===== src/rtl/conway_pkg.sv =====
// conway_pkg
// Shared definitions for the Conway board command path: opcode encodings
// carried from the UART command parser to the board controller, plus the
// ASCII byte values that make up the serial command language.
//   Opcodes : NOP, INIT, STEP, RUN_TOGGLE, SET, CLEAR, ZERO (3-bit)
//   ASCII   : ' ', '0', '1', 'C', 'S', 'Z', ESC
package conway_pkg;

  typedef enum logic [2:0] {
    OP_NOP        = 3'd0,
    OP_INIT       = 3'd1,
    OP_STEP       = 3'd2,
    OP_RUN_TOGGLE = 3'd3,
    OP_SET        = 3'd4,
    OP_CLEAR      = 3'd5,
    OP_ZERO       = 3'd6
  } cmd_op_e;

  localparam logic [7:0] ASCII_SPACE = 8'h20;
  localparam logic [7:0] ASCII_0     = 8'h30;
  localparam logic [7:0] ASCII_1     = 8'h31;
  localparam logic [7:0] ASCII_C     = 8'h43;
  localparam logic [7:0] ASCII_S     = 8'h53;
  localparam logic [7:0] ASCII_Z     = 8'h5A;
  localparam logic [7:0] ASCII_ESC   = 8'h1B;

endpackage


===== src/rtl/uart_cmd_parser.sv =====
// uart_cmd_parser
// Turns a stream of bytes from a UART receiver into board commands.
// Single-byte commands ('0','1',' ','Z') emit immediately; 'S'/'C' take
// two ASCII digit operands (column, then row). ESC cancels a pending
// command silently; bad digits, framing errors and inter-byte timeouts
// cancel it with a one-cycle parse_err pulse.
// Ports:
//   clk, rst_n           clock, asynchronous active-low reset
//   rx_data/rx_valid/rx_error/rx_ready   byte input with handshake
//   cmd_valid/cmd_ready  command output handshake
//   cmd_op/cmd_x/cmd_y   decoded command (x/y zero unless SET/CLEAR)
//   parse_err            one-cycle pulse on an aborted command
module uart_cmd_parser
  import conway_pkg::*;
#(
  parameter int unsigned LOG_W          = 3,
  parameter int unsigned LOG_H          = 3,
  parameter int unsigned TIMEOUT_CYCLES = 2400000
) (
  input  logic             clk,
  input  logic             rst_n,
  input  logic [7:0]       rx_data,
  input  logic             rx_valid,
  input  logic             rx_error,
  output logic             rx_ready,
  output logic             cmd_valid,
  input  logic             cmd_ready,
  output logic [2:0]       cmd_op,
  output logic [LOG_W-1:0] cmd_x,
  output logic [LOG_H-1:0] cmd_y,
  output logic             parse_err
);

  localparam int unsigned CNT_W  = $clog2(TIMEOUT_CYCLES + 1);
  localparam int unsigned X_SPAN = 1 << LOG_W;
  localparam int unsigned Y_SPAN = 1 << LOG_H;

  typedef enum logic [1:0] {
    IDLE,
    GET_X,
    GET_Y,
    EMIT
  } state_e;

  state_e           state;
  cmd_op_e          pend_op;
  logic [LOG_W-1:0] x_lat;
  logic [CNT_W-1:0] gap_cnt;

  logic             accept;
  logic             timeout;
  logic [7:0]       digit;
  logic             is_num;
  logic             x_ok;
  logic             y_ok;
  logic [LOG_W-1:0] x_val;
  logic [LOG_H-1:0] y_val;
  logic             idle_emit;
  logic             idle_arm;
  cmd_op_e          idle_op;

  assign accept  = rx_valid && rx_ready;
  assign timeout = (gap_cnt == CNT_W'(TIMEOUT_CYCLES));

  // Digit range check: byte must lie in '0' .. '0' + 2^LOG - 1.
  assign digit  = rx_data - ASCII_0;
  assign is_num = (rx_data >= ASCII_0);
  assign x_ok   = is_num && ({24'b0, digit} < X_SPAN);
  assign y_ok   = is_num && ({24'b0, digit} < Y_SPAN);
  assign x_val  = LOG_W'(digit);
  assign y_val  = LOG_H'(digit);

  // Opcode decode for a byte received while idle.
  always_comb begin
    idle_emit = 1'b0;
    idle_arm  = 1'b0;
    idle_op   = OP_NOP;
    case (rx_data)
      ASCII_0:     begin idle_emit = 1'b1; idle_op = OP_INIT;       end
      ASCII_1:     begin idle_emit = 1'b1; idle_op = OP_STEP;       end
      ASCII_SPACE: begin idle_emit = 1'b1; idle_op = OP_RUN_TOGGLE; end
      ASCII_Z:     begin idle_emit = 1'b1; idle_op = OP_ZERO;       end
      ASCII_S:     begin idle_arm  = 1'b1; idle_op = OP_SET;        end
      ASCII_C:     begin idle_arm  = 1'b1; idle_op = OP_CLEAR;      end
      default:     ;
    endcase
  end

  always_ff @(posedge clk or negedge rst_n) begin
    if (!rst_n) begin
      state     <= IDLE;
      pend_op   <= OP_NOP;
      x_lat     <= '0;
      gap_cnt   <= '0;
      rx_ready  <= 1'b0;
      cmd_valid <= 1'b0;
      cmd_op    <= OP_NOP;
      cmd_x     <= '0;
      cmd_y     <= '0;
      parse_err <= 1'b0;
    end else begin
      parse_err <= 1'b0;
      case (state)
        IDLE: begin
          rx_ready <= 1'b1;
          gap_cnt  <= '0;
          if (accept) begin
            if (rx_error) begin
              parse_err <= 1'b1;
            end else if (idle_emit) begin
              cmd_valid <= 1'b1;
              cmd_op    <= idle_op;
              cmd_x     <= '0;
              cmd_y     <= '0;
              rx_ready  <= 1'b0;
              state     <= EMIT;
            end else if (idle_arm) begin
              pend_op <= idle_op;
              state   <= GET_X;
            end
          end
        end

        GET_X, GET_Y: begin
          // An accepted byte takes priority over a timeout on the same cycle.
          if (accept) begin
            gap_cnt <= '0;
            if (rx_error) begin
              parse_err <= 1'b1;
              state     <= IDLE;
            end else if (rx_data == ASCII_ESC) begin
              state <= IDLE;
            end else if (state == GET_X && x_ok) begin
              x_lat <= x_val;
              state <= GET_Y;
            end else if (state == GET_Y && y_ok) begin
              cmd_valid <= 1'b1;
              cmd_op    <= pend_op;
              cmd_x     <= x_lat;
              cmd_y     <= y_val;
              rx_ready  <= 1'b0;
              state     <= EMIT;
            end else begin
              parse_err <= 1'b1;
              state     <= IDLE;
            end
          end else if (timeout) begin
            gap_cnt   <= '0;
            parse_err <= 1'b1;
            state     <= IDLE;
          end else if (gap_cnt != '1) begin
            gap_cnt <= gap_cnt + CNT_W'(1);
          end
        end

        EMIT: begin
          rx_ready <= 1'b0;
          gap_cnt  <= '0;
          if (cmd_ready) begin
            cmd_valid <= 1'b0;
            cmd_op    <= OP_NOP;
            cmd_x     <= '0;
            cmd_y     <= '0;
            rx_ready  <= 1'b1;
            state     <= IDLE;
          end
        end

        default: begin
          state <= IDLE;
        end
      endcase
    end
  end

endmodule


===== config.mk =====
export PLATFORM = ihp-sg13g2
export DESIGN_NAME = uart_cmd_parser
export DESIGN_NICKNAME = d
export VERILOG_FILES = /design/src/rtl/conway_pkg.sv /design/src/rtl/uart_cmd_parser.sv
export SDC_FILE = /design/constraint.sdc
export NUM_CORES = 1
export LEC_CHECK = 0
export ABC_AREA = 1
export BUFFER_PORTS_ARGS = -buffer_cell sg13g2_buf_2
export CAP_MARGIN = 20
export CORE_MARGIN = 22
export CORE_UTILIZATION = 30
export DETAILED_ROUTE_END_ITERATION = 8
export GPL_TIMING_DRIVEN = 0
export PLACE_DENSITY_LB_ADDON = 0.2
export SYNTH_ARGS = -nofsm -noshare
export SYNTH_HDL_FRONTEND = slang
export SYNTH_SLANG_ARGS = --single-unit

===== constraint.sdc =====
create_clock -name clk -period 2.1 [get_ports clk]
set_clock_uncertainty 0.05 [all_clocks]
set_input_delay 0.21 -clock clk [delete_from_list [all_inputs] [get_ports clk]]
set_output_delay 0.21 -clock clk [all_outputs]
set_load 0.01 [all_outputs]

Yosys cells after proc, flatten, opt, wreduce, memory -nomap -nowiden

Index checks and enable logic that the tools add are counted.

Flip-flop bits (word level): 42
Input bits: 13
Output and inout bits: 12
Word-level logic and storage cells: 128

$add $sub $neg: 2
$lt $le $gt $ge: 2
Equality and inequality tests: 24
Multiplexer cells: 73
Bitwise gates (word level): 3
Reduce and logical (&&, ||, !) cells: 14

Operator list:

| operator                                                                      | number |
|---|---|
| 22-bit 2-to-1 mux                                                             | 3 |
| 3-bit 2-to-1 mux                                                              | 22 |
| 22-bit case mux with 2 select lines                                           | 1 |
| 1-bit 2-to-1 mux                                                              | 28 |
| 3-bit case mux with 3 select lines                                            | 3 |
| 8-bit by 6-bit == test with 1-bit output (second input constant)              | 3 |
| 8-bit by 7-bit == test with 1-bit output (second input constant)              | 3 |
| 22-bit by 1-bit adder with 22-bit output (second input constant)              | 1 |
| 22-bit == test (second input constant)                                        | 1 |
| 2-bit 2-to-1 mux                                                              | 11 |
| 22-bit != test (second input constant)                                        | 1 |
| 5-bit AND reduction                                                           | 4 |
| 2-bit != test (second input constant)                                         | 9 |
| 3-bit case mux with 6 select lines                                            | 1 |
| 9-bit AND reduction                                                           | 1 |
| 8-bit by 5-bit == test with 1-bit output (second input constant)              | 1 |
| 8-bit by 6-bit >= comparator with 1-bit output (second input constant)        | 1 |
| 8-bit by 4-bit less-than comparator with 1-bit output (second input constant) | 1 |
| 8-bit by 6-bit subtractor with 8-bit output (second input constant)           | 1 |
| 3-bit != test (second input constant)                                         | 2 |
| 1-bit case mux with 3 select lines                                            | 2 |
| 2-bit case mux with 3 select lines                                            | 1 |
| 2-bit OR reduction                                                            | 3 |
| 2-bit == test (second input constant)                                         | 2 |
| other kinds (7)                                                               | 12 |

Depth between registers and ports, before layout

Gate-level depths: netlist of the first run.

Depth after elaboration: 10
Depth in mapped cells: 12
Mapped depth without buffers: 12

Least setup slack after synthesis of the first run

OpenSTA, ideal clock, no wires.

Path kind: reg-to-reg
From: reg gap_cnt[2]
To: reg gap_cnt[10]
Setup time: 0.119 ns
Arrival time: 1.309 ns
Required time: 1.931 ns
Setup slack: 0.622 ns
Stages on the path, launching flop included: 10
Buffers on the path: 1
Period minus slack after synthesis: 1.478 ns
Cell sequence: dfrbpq_1 nand3_1 nor3_2 nand4_1 nor3_2 nand4_1 nor3_2 nand4_1 buf_4 nand2_1

Word-level cells in the longest chain between the ends: 5
Elaborated cells between the ends (all ways): 8
Those cells by class: 1 x add/sub; 3 x eq/ne; 4 x mux

Ends and longest elaborated chain:

| element                                  | line                   | RTL |
|---|---|---|
| start, declared                          | uart_cmd_parser.sv:48  | `logic [CNT_W-1:0] gap_cnt;` |
| start signal, assigned                   | uart_cmd_parser.sv:152 | `gap_cnt <= gap_cnt + CNT_W'(1);` |
| 22-bit by 1-bit adder with 22-bit output | uart_cmd_parser.sv:152 |  |
| 22-bit 2-to-1 mux                        | uart_cmd_parser.sv:151 | `end else if (gap_cnt != '1) begin` |
| 22-bit 2-to-1 mux                        | uart_cmd_parser.sv:147 | `end else if (timeout) begin` |
| 22-bit 2-to-1 mux                        | uart_cmd_parser.sv:126 | `if (accept) begin` |
| 22-bit case mux with 2 select lines      | uart_cmd_parser.sv:103 | `case (state)` |

Several ways; a longest one is shown, not always the timed one. The select of a mux whose other input is x is not followed.
A chain may end at the register's enable or synchronous reset.

Worst setup path after layout of the first run

From: reg gap_cnt[2]
To: reg gap_cnt[11]

Same word-level chain as after synthesis.

==> run_results.csv, run 1 <==
group,metric,value,unit
sta,period_share,87.71,%
clocking,cts_tree,"built",
logic_synthesis,synth_top_area_cell,"dfrbpq_1",
placed_design,gp_congestion,0.5014,
run,maxCapViolCount,0,
die,die_width,159.3,microns
logic_synthesis,ys_warn_count,1,
critical_path,worstPathArrival,1.90,ns
global_routing,grt_pass1_vias,1998,
placed_design,hpwlAfterDp,5.893,mm
cells_and_area,final_common_cell,"nand2_1",
sta,fmax,542.9,MHz
clocking,clockBufferDepth,2,
logic_synthesis,synthesis.area,0.003986,sq mm
power,powerDensity,323.2,mW/mm^2
logic_synthesis,syn-instance-count,272,
global_routing,grt.total_usage,4.147,%
sta,drv_fanout,0,
sta,hold_viol_final,0,
power,seqPwrFrac,73.3,%
cells_and_area,syn2layout_area_growth,12.06,%
route,remaining_drc_errors,0,
power,pwr-share-comb,2.3,%
route,dr.pass1.iters,4,
logic_synthesis,synth_comb_area_leader,"simple AND/OR/NAND/NOR gates",
clocking,cts.clk_slew.worst_paths,0.05,ns
route,avgViaCountPerCell,5.935,
sta,slew_headroom,85.53,%
logic_synthesis,synth_top_area_share,51.62,%
clocking,cts_buffers,9,
sta,period_needed,1.842,ns
power,leakage,543.9,nW
route,drt_iter0_markers,67,
route,wire_per_inst,22.88,microns
logic_synthesis,seq_area_frac_synth,51.62,%
cells_and_area,layout.nets,333,
logic_synthesis,yosys_register_bits,42,
logic_synthesis,ys_types,22,
global_routing,grt_remaining_overflow,0,
route,wl,7.414,mm
clocking,postCtsHoldBufs,0,
clocking,cts-root-buf,"buf_4",
critical_path,crit_required,2.16,ns
die,rows,30,
critical_path,startpoint_type,"register",
sta,hold_slack,0.1602,ns
global_routing,grt_pass1_wl,11.97,mm
placed_design,io_buffer_count,24,
die,start_util,30.64,%
critical_path,max_stage_delay,0.30,ns
cells_and_area,n_antenna_cell,0,
cells_and_area,final_cell_mix,"nand2_1 (55), inv_1 (48), dfrbpq_1 (42), buf_2 (25)",
route,dr_total_vias,1923,
logic_synthesis,ys_top_cells_by_area,"dfrbpq_1 (52%), nand2_1 (10%), inv_1 (5.7%)",
power,p_switching,0.2073,mW
die,dieArea,0.02537,sq mm
logic_synthesis,synthMuxAreaShare,1.366,%
clocking,cts_sinks,42,
sta,finalSetupViolCount,0,
sta,finalMaxSlewViolations,0,
placed_design,place_inst,307,
global_routing,grt_max_degree,9,
clocking,insertion_delay,0.22,ns
cells_and_area,drive_above_1_share,12.65,%
power,swShare,14.36,%
die,core_area,0.01301,sq mm
clocking,htreeDepth,3,
critical_path,critPathSlowestCell,"nand4_1",
hold_path,hp-class,"primary input to register",
logic_synthesis,yosys.area_share.simple,32.27,%
route,drtAntennaViolNets,0,
die,io_pins,25,
cells_and_area,fin_cells,324,
critical_path,crit_type,"register to register",
die,taps,0,
logic_synthesis,synth_compound_area_share,7.734,%
sta,rsz0062_at_grt,"no",
power,clockPowerShare,24.4,%
sta,tightest_slew,0.3629,ns
outcome,status,"finished, final reports clean",
critical_path,path_max_fanout,8,
logic_synthesis,syn_area_per_cell,14.66,sq um
power,p_int,1.236,mW
critical_path,path_cells,"nand3_1 -> nor3_2 -> nand4_1 -> nor3_2 -> nand4_1 -> nor3_2 -> nand4_1 -> buf_4 -> buf_2 -> nand2_1",
global_routing,antenna_found_initial,0,
power,finalPower,1.444,mW
die,die_h,159.3,microns
logic_synthesis,synthXorXnorAreaFrac,0.3641,%
critical_path,cp-end-kind,"register",
logic_synthesis,synth_nets,285,
power,ir_drop,5487,uV
-- cell type report --
| class | count | area (sq um) |
|---|---|---|
| buffer | 4 | 36.29 |
| clock buffer | 9 | 130.6 |
| clock inverter | 6 | 32.66 |
| fill | 880 | 8542 |
| inverter | 42 | 228.6 |
| multi-input combinational | 184 | 1667 |
| sequential | 42 | 2058 |
| timing repair buffer | 37 | 313.9 |
-- repair_timing --
item / in CTS / in global routing
resized for setup: 0 / 2
pin swaps: 1 / 1
endpoints found under the hold margin: 0 / 0
setup buffers: 1 / 1
setup endpoints to repair: 8 / 8
-- kinds of logic after synthesis --
family          after synthesis
compound gates               32
xor+xnor                      1
buf+inv                      46
flops                        42
mux                           3
simple gates                148
-- state kept, by name, summed over array words and instances (netlist names) --
register   cells
gap_cnt       22
cmd_op         3
cmd_x          3
cmd_y          3
pend_op        3
x_lat          3
state          2
cmd_valid      1
parse_err      1
rx_ready       1
-- cell usage after synthesis --
cell type   n
nand4_1    10
mux2_1      3
a22oi_1     4
a21oi_1    10
nor2_1     23
and3_1      2
nand3b_1    3
nand2b_1    5
inv_1      42
buf_4       1
nor2b_1     4
nor3_2      5
xnor2_1     1
nand2_1    55
nor4_1      7
buf_1       3
o21ai_1    15
nand3_1    23
nor3_1     10
dfrbpq_1   42
and2_1      1
a21o_1      3
-- worst max-delay path, delay by kind of cell (launching register included) --
family                 cells  cell delay [ns]
AND/OR/NAND/NOR            8             1.22
buffers and inverters      2             0.25
flip-flops                 1             0.20
-- power groups by stage --
stage	sequential, mW	clock, mW	combinational (mW)
after floorplan	1.07	0	0.00594
after global routing	1.06	0.399	0.0372
final	1.06	0.352	0.0333
after CTS	1.06	0.367	0.0341
after global placement	1.07	0	0.0301
after detailed placement	1.07	0	0.0338
-- layer usage --
layer   wire, microns  track usage, %  part of all wire [%]  up-vias
Metal5              0               0                     0        -
Metal4             59               0                  0.80        0
Metal3           3435           6.977                    46       12
Metal2           3919           9.941                    53      869
Metal1              -               -                     -     1042
-- worst paths after layout --
kind	startpoint	slack, ns	cells after the start	to
setup / recovery	gap_cnt[2]	0.26	10	gap_cnt[11]
hold / removal	cmd_ready	0.16	3	rx_ready
setup reg to reg	gap_cnt[2]	0.26	10	gap_cnt[11]
hold reg to reg	pend_op[1]	0.23	1	pend_op[1]
max in group asynchronous	rst_n	1.17	4	gap_cnt[13]
min in group asynchronous	rst_n	0.22	2	gap_cnt[18]
-- metrics by stage --
stage	setup WS, ns	instance area, sq um	util, %	TNS [ns]
2_1_floorplan	0.6222	3986	-	0
4_1_cts	0.05918	4454	34.24	0
3_5_place_dp	-0.06985	4284	32.93	-0.4676
3_3_place_gp	0.1830	4204	32.32	0
6_report	0.2581	4467	34.34	0
5_1_grt	0.006202	4467	34.34	0
No activity file was read; power rests on OpenSTA's default activity.
==> inputs of run 2 (changes only) <==
==> constraint.sdc (replaced) <==
create_clock -name clk -period 2.07 [get_ports clk]
set_clock_uncertainty 0.05 [all_clocks]
set_input_delay 0.207 -clock clk [delete_from_list [all_inputs] [get_ports clk]]
set_output_delay 0.207 -clock clk [all_outputs]
set_load 0.005 [all_outputs]
==> run 2 against run 1 <==
Net effect: sequential cell count is the same; combinational power barely moved; final cell count stayed put; non-clock buffer count unchanged; clock power is 2% higher; cell area rose by 0.24%; worst hold slack got worse by 0.0037 ns; register-to-register slack worse by 0.03 ns; count of clock-buffer cells in the layout unchanged; sequential share of layout area decreased by 0.11 points; highest routed layer unchanged.
==> run_results.csv, run 2 (synthesis gave the netlist of run 1 again) <==
group,metric,value,unit
sta,hold_viol_final,0,
sta,finalMaxSlewViolations,0,
critical_path,max_stage_delay,0.29,ns
cells_and_area,n_antenna_cell,0,
clocking,insertion_delay,0.22,ns
route,avgViaCountPerCell,5.963,
global_routing,grt.total_usage,4.147,%
run,maxCapViolCount,0,
outcome,status,"finished, final reports clean",
cells_and_area,stdcell_area,0.004478,sq mm
clocking,clockBufferDepth,2,
cells_and_area,fillers,879,
route,dr.pass1.iters,4,
hold_path,hp-class,"primary input to register",
clocking,cts_sinks,42,
sta,period_share,89.16,%
route,dr_total_vias,1932,
power,ir_drop,5566,uV
die,io_pins,25,
sta,tightest_slew,0.3531,ns
placed_design,hpwlAfterDp,5.893,mm
clocking,htreeDepth,3,
route,wire_per_inst,23.11,microns
cells_and_area,drive_above_1_share,12.96,%
die,dieArea,0.02537,sq mm
cells_and_area,layout.nets,333,
placed_design,gp_congestion,0.5014,
cells_and_area,largest_reg_flops,22,
clocking,cts-root-buf,"buf_4",
clocking,cts_buffers,9,
sta,slew_headroom,85.92,%
cells_and_area,final_common_cell,"nand2_1",
sta,rsz0062_at_grt,"no",
critical_path,critPathSlowestCell,"nand4_1",
die,rows,30,
global_routing,grt_max_degree,9,
placed_design,place_area,0.004284,sq mm
die,die_h,159.3,microns
route,remaining_drc_errors,0,
global_routing,grt_pass1_wl,11.97,mm
critical_path,cp-end-kind,"register",
sta,period_needed,1.846,ns
die,die_width,159.3,microns
critical_path,startpoint_type,"register",
route,drtAntennaViolNets,0,
global_routing,antenna_found_initial,0,
power,powerDensity,327.0,mW/mm^2
cells_and_area,regMostFlops,"gap_cnt",
clocking,cts.clk_slew.worst_paths,0.05,ns
route,wl,7.488,mm
die,start_util,30.64,%
global_routing,grt_remaining_overflow,0,
die,core_area,0.01301,sq mm
clocking,postCtsHoldBufs,0,
global_routing,grt_pass1_vias,1998,
critical_path,worstPathArrival,1.90,ns
power,leakage,543.2,nW
cells_and_area,multi_input_area,0.001678,sq mm
sta,fmax,541.8,MHz
critical_path,path_max_fanout,8,
sta,drv_fanout,0,
die,taps,0,
cells_and_area,syn2layout_area_growth,12.34,%
critical_path,crit_type,"register to register",
route,drt_iter0_markers,74,
power,finalPower,1.464,mW
cells_and_area,final_cell_mix,"nand2_1 (55), inv_1 (48), dfrbpq_1 (42), buf_2 (25)",
sta,finalSetupViolCount,0,
placed_design,io_buffer_count,24,
clocking,cts_tree,"built",
critical_path,path_cells,"nand3_1 -> nor3_2 -> nand4_1 -> nor3_2 -> nand4_1 -> nor3_2 -> nand4_1 -> buf_4 -> buf_2 -> nand2_1",
cells_and_area,seq_area,0.002058,sq mm
critical_path,crit_required,2.13,ns
==> run 2: cell count changes in the layout (fill, tap and decap cells not counted) <==
cell,before,now
nor4_1,7,6
nor4_2,0,1
==> run 2: metal layers <==
layer / wire, microns / vias to the layer above / GRT usage (%)
Metal5: 0 / - / 0
Metal4: 107 / 0 / 0
Metal1: - / 1041 / -
Metal2: 3934 / 873 / 9.941
Metal3: 3446 / 18 / 6.977
==> run 2: report_power, final <==
group	switching, mW	internal (mW)
combinational	0.0209	0.0122
sequential	0.000819	1.07
clock	0.189	0.168
==> run 2: cell type report <==
cell class / instances / share of cell area [%]
Buffer: 4 / 0.8104
Inverter: 42 / 5.105
Timing Repair Buffer: 37 / 7.010
Clock buffer: 9 / 2.917
Clock inverter: 6 / 0.7293
Sequential cell: 42 / 45.95
Multi-Input combinational cell: 184 / 37.48
==> run 2: worst paths after layout <==
check / startpoint / end / slack (ns) / cells after the start
setup / recovery: gap_cnt[2] / gap_cnt[11] / 0.22 / 10
hold / removal: cmd_ready / rx_ready / 0.16 / 3
setup reg to reg: gap_cnt[2] / gap_cnt[11] / 0.22 / 10
hold reg to reg: pend_op[1] / pend_op[1] / 0.23 / 1
max in group asynchronous: rst_n / gap_cnt[13] / 1.15 / 4
min in group asynchronous: rst_n / gap_cnt[18] / 0.22 / 2
==> run 2: critical path: cells and delay by family, from the launching register on <==
| family | cells | cell delay, ns |
|---|---|---|
| and+or+nand+nor | 8 | 1.22 |
| buffers and inverters | 2 | 0.25 |
| DFF | 1 | 0.20 |
==> run 2: per-stage QoR <==
stage / hold WS [ns] / std cells / utilization, % / TNS [ns] / setup slack, ns
after floorplan: 0.2069 / 272 / - / 0 / 0.5922
after global placement: 0.2181 / 296 / 32.32 / 0 / 0.1530
after detailed placement: 0.2186 / 307 / 32.93 / -0.7076 / -0.09985
after CTS: 0.1511 / 323 / 34.24 / 0 / 0.02918
after global routing: 0.1389 / 324 / 34.42 / 0 / 0.0001847
final: 0.1565 / 324 / 34.42 / 0 / 0.2244
==> run 2: repair_timing <==
action,in CTS,in global routing
cloned,0,0
setup buffers,1,1
endpoints found under the setup margin,8,16
hold endpoints to repair,0,0
resized for setup,0,3
pin swaps,1,1
==> inputs of run 3 (changes only) <==
Settings changed: CORE_UTILIZATION 30 to 55.
==> run 3 against run 2 <==
Net effect: sequential power hardly changed; sequential share of layout area is 0.075 points higher; first-iteration DRC count down 12%; register-to-register slack got worse by 0.03 ns; count of clock-buffer cells in the layout stayed put.
==> run_results.csv, run 3 (synthesis gave the netlist of run 1 again) <==
group,metric,value,unit
outcome,status,"finished, final reports clean",
clocking,htreeDepth,3,
route,drtAntennaViolNets,0,
global_routing,grt_max_degree,9,
sta,rsz0062_at_grt,"no",
cells_and_area,drive_above_1_share,13.00,%
critical_path,r2r_cells,10,
placed_design,hpwlAfterDp,5.333,mm
hold_path,hp-class,"primary input to async pin",
sta,slew_headroom,85.75,%
power,leakage,182.3,nW
global_routing,antenna_found_initial,0,
clocking,clockBufferDepth,2,
die,io_pins,25,
clocking,cts_buffers,9,
cells_and_area,final_common_cell,"nand2_1",
sta,finalMaxSlewViolations,0,
cells_and_area,regMostFlops,"gap_cnt",
clocking,cts_tree,"built",
sta,final.setup.tns,0,ns
route,dr_total_vias,1853,
critical_path,cp-end-kind,"register",
route,dr.pass1.iters,4,
global_routing,grt.total_usage,6.192,%
sta,tightest_slew,0.3574,ns
power,powerDensity,327.1,mW/mm^2
critical_path,worstPathArrival,1.94,ns
sta,fmax,532.8,MHz
clocking,insertion_delay,0.23,ns
critical_path,crit_required,2.13,ns
cells_and_area,largest_reg_flops,22,
sta,finalSetupViolCount,0,
placed_design,io_buffer_count,24,
sta,period_share,90.66,%
die,die_width,129.1,microns
route,wire_per_inst,21.21,microns
clocking,postCtsHoldBufs,0,
cells_and_area,n_antenna_cell,0,
critical_path,crit_type,"register to register",
sta,period_needed,1.877,ns
cells_and_area,fillers,367,
die,dieArea,0.01668,sq mm
cells_and_area,layout.nets,332,
cells_and_area,syn2layout_area_growth,12.15,%
die,core_area,0.007065,sq mm
critical_path,startpoint_type,"register",
route,remaining_drc_errors,0,
global_routing,grt_remaining_overflow,0,
sta,hold_viol_final,0,
route,wl,6.851,mm
clocking,cts.clk_slew.worst_paths,0.05,ns
route,drt_iter0_markers,65,
critical_path,path_max_fanout,8,
sta,drv_fanout,0,
global_routing,grt_pass1_wl,11.22,mm
die,rows,22,
route,avgViaCountPerCell,5.737,
clocking,cts_sinks,42,
power,finalPower,1.462,mW
run,maxCapViolCount,0,
die,taps,0,
global_routing,grt_pass1_vias,1989,
die,start_util,56.42,%
power,ir_drop,2514,uV
placed_design,gp_congestion,0.5095,
clocking,cts-root-buf,"buf_4",
cells_and_area,final_cell_mix,"nand2_1 (55), inv_1 (48), dfrbpq_1 (42), buf_2 (25)",
die,die_h,129.1,microns
==> run 3: changes by cell type in the layout (fill, tap and decap cells not counted), sizes merged <==
cell  before  now
buf       50   49
==> run 3: metrics by stage <==
| stage | cells | hold WS, ns | worst slack (ns) | utilization, % | cell area, sq um |
|---|---|---|---|---|---|
| 2_1_floorplan | 272 | 0.2069 | 0.5922 | - | 3986 |
| 3_3_place_gp | 296 | 0.2159 | 0.2606 | 59.50 | 4204 |
| 3_5_place_dp | 306 | 0.2225 | 0.04043 | 60.53 | 4277 |
| 4_1_cts | 321 | 0.1109 | 0.01816 | 62.84 | 4440 |
| 5_1_grt | 323 | 0.09281 | 0.02323 | 63.28 | 4471 |
| 6_report | 323 | 0.1338 | 0.1932 | 63.28 | 4471 |
==> run 3: timing repair <==
item                       CTS  global route
resized for setup            0             3
setup buffers                0             2
setup endpoints to repair    0            17
==> run 3: metal layers <==
layer   track usage [%]  up-vias  routed length, microns
Metal1                -     1032                       -
Metal2            14.91      806                    3494
Metal3            10.40       15                    3251
Metal4                0        0                     105
Metal5                0        -                       0
==> run 3: layout make-up <==
cell class                 instances  area, sq um  area share, %
clock inverter                     6        32.66         0.7305
inverter                          42        228.6          5.114
clock buffer                       9        130.6          2.922
multi-input combinational        184         1678          37.54
timing repair buffer              36        306.6          6.859
buffer                             4        36.29         0.8117
sequential                        42         2058          46.02
==> run 3: critical path, cell delays in order, from the launching register on <==
cell	delay [ns]
dfrbpq_1	0.21
nand3_1	0.14
nor3_2	0.12
nand4_1	0.27
nor3_2	0.13
nand4_1	0.19
nor3_2	0.12
nand4_1	0.18
buf_4	0.14
buf_1	0.15
nand2_1	0.06
==> run 3: final timing paths <==
path / endpoint / startpoint / slack (ns)
setup reg to reg: gap_cnt[17] / gap_cnt[0] / 0.19
hold / removal: x_lat[2] / rst_n / 0.13
hold reg to reg: pend_op[1] / pend_op[1] / 0.24
setup / recovery: gap_cnt[17] / gap_cnt[0] / 0.19
max in group asynchronous: cmd_x[1] / rst_n / 1.00
min in group clk: x_lat[2] / rx_data[2] / 0.16
==> run 3: report_power, final <==
part | internal, mW | switching [mW] | total (mW)
sequential | 1.07 | 0.000874 | 1.07
clock | 0.168 | 0.187 | 0.356
combinational | 0.0119 | 0.0210 | 0.0330
total | 1.25 | 0.209 | 1.46
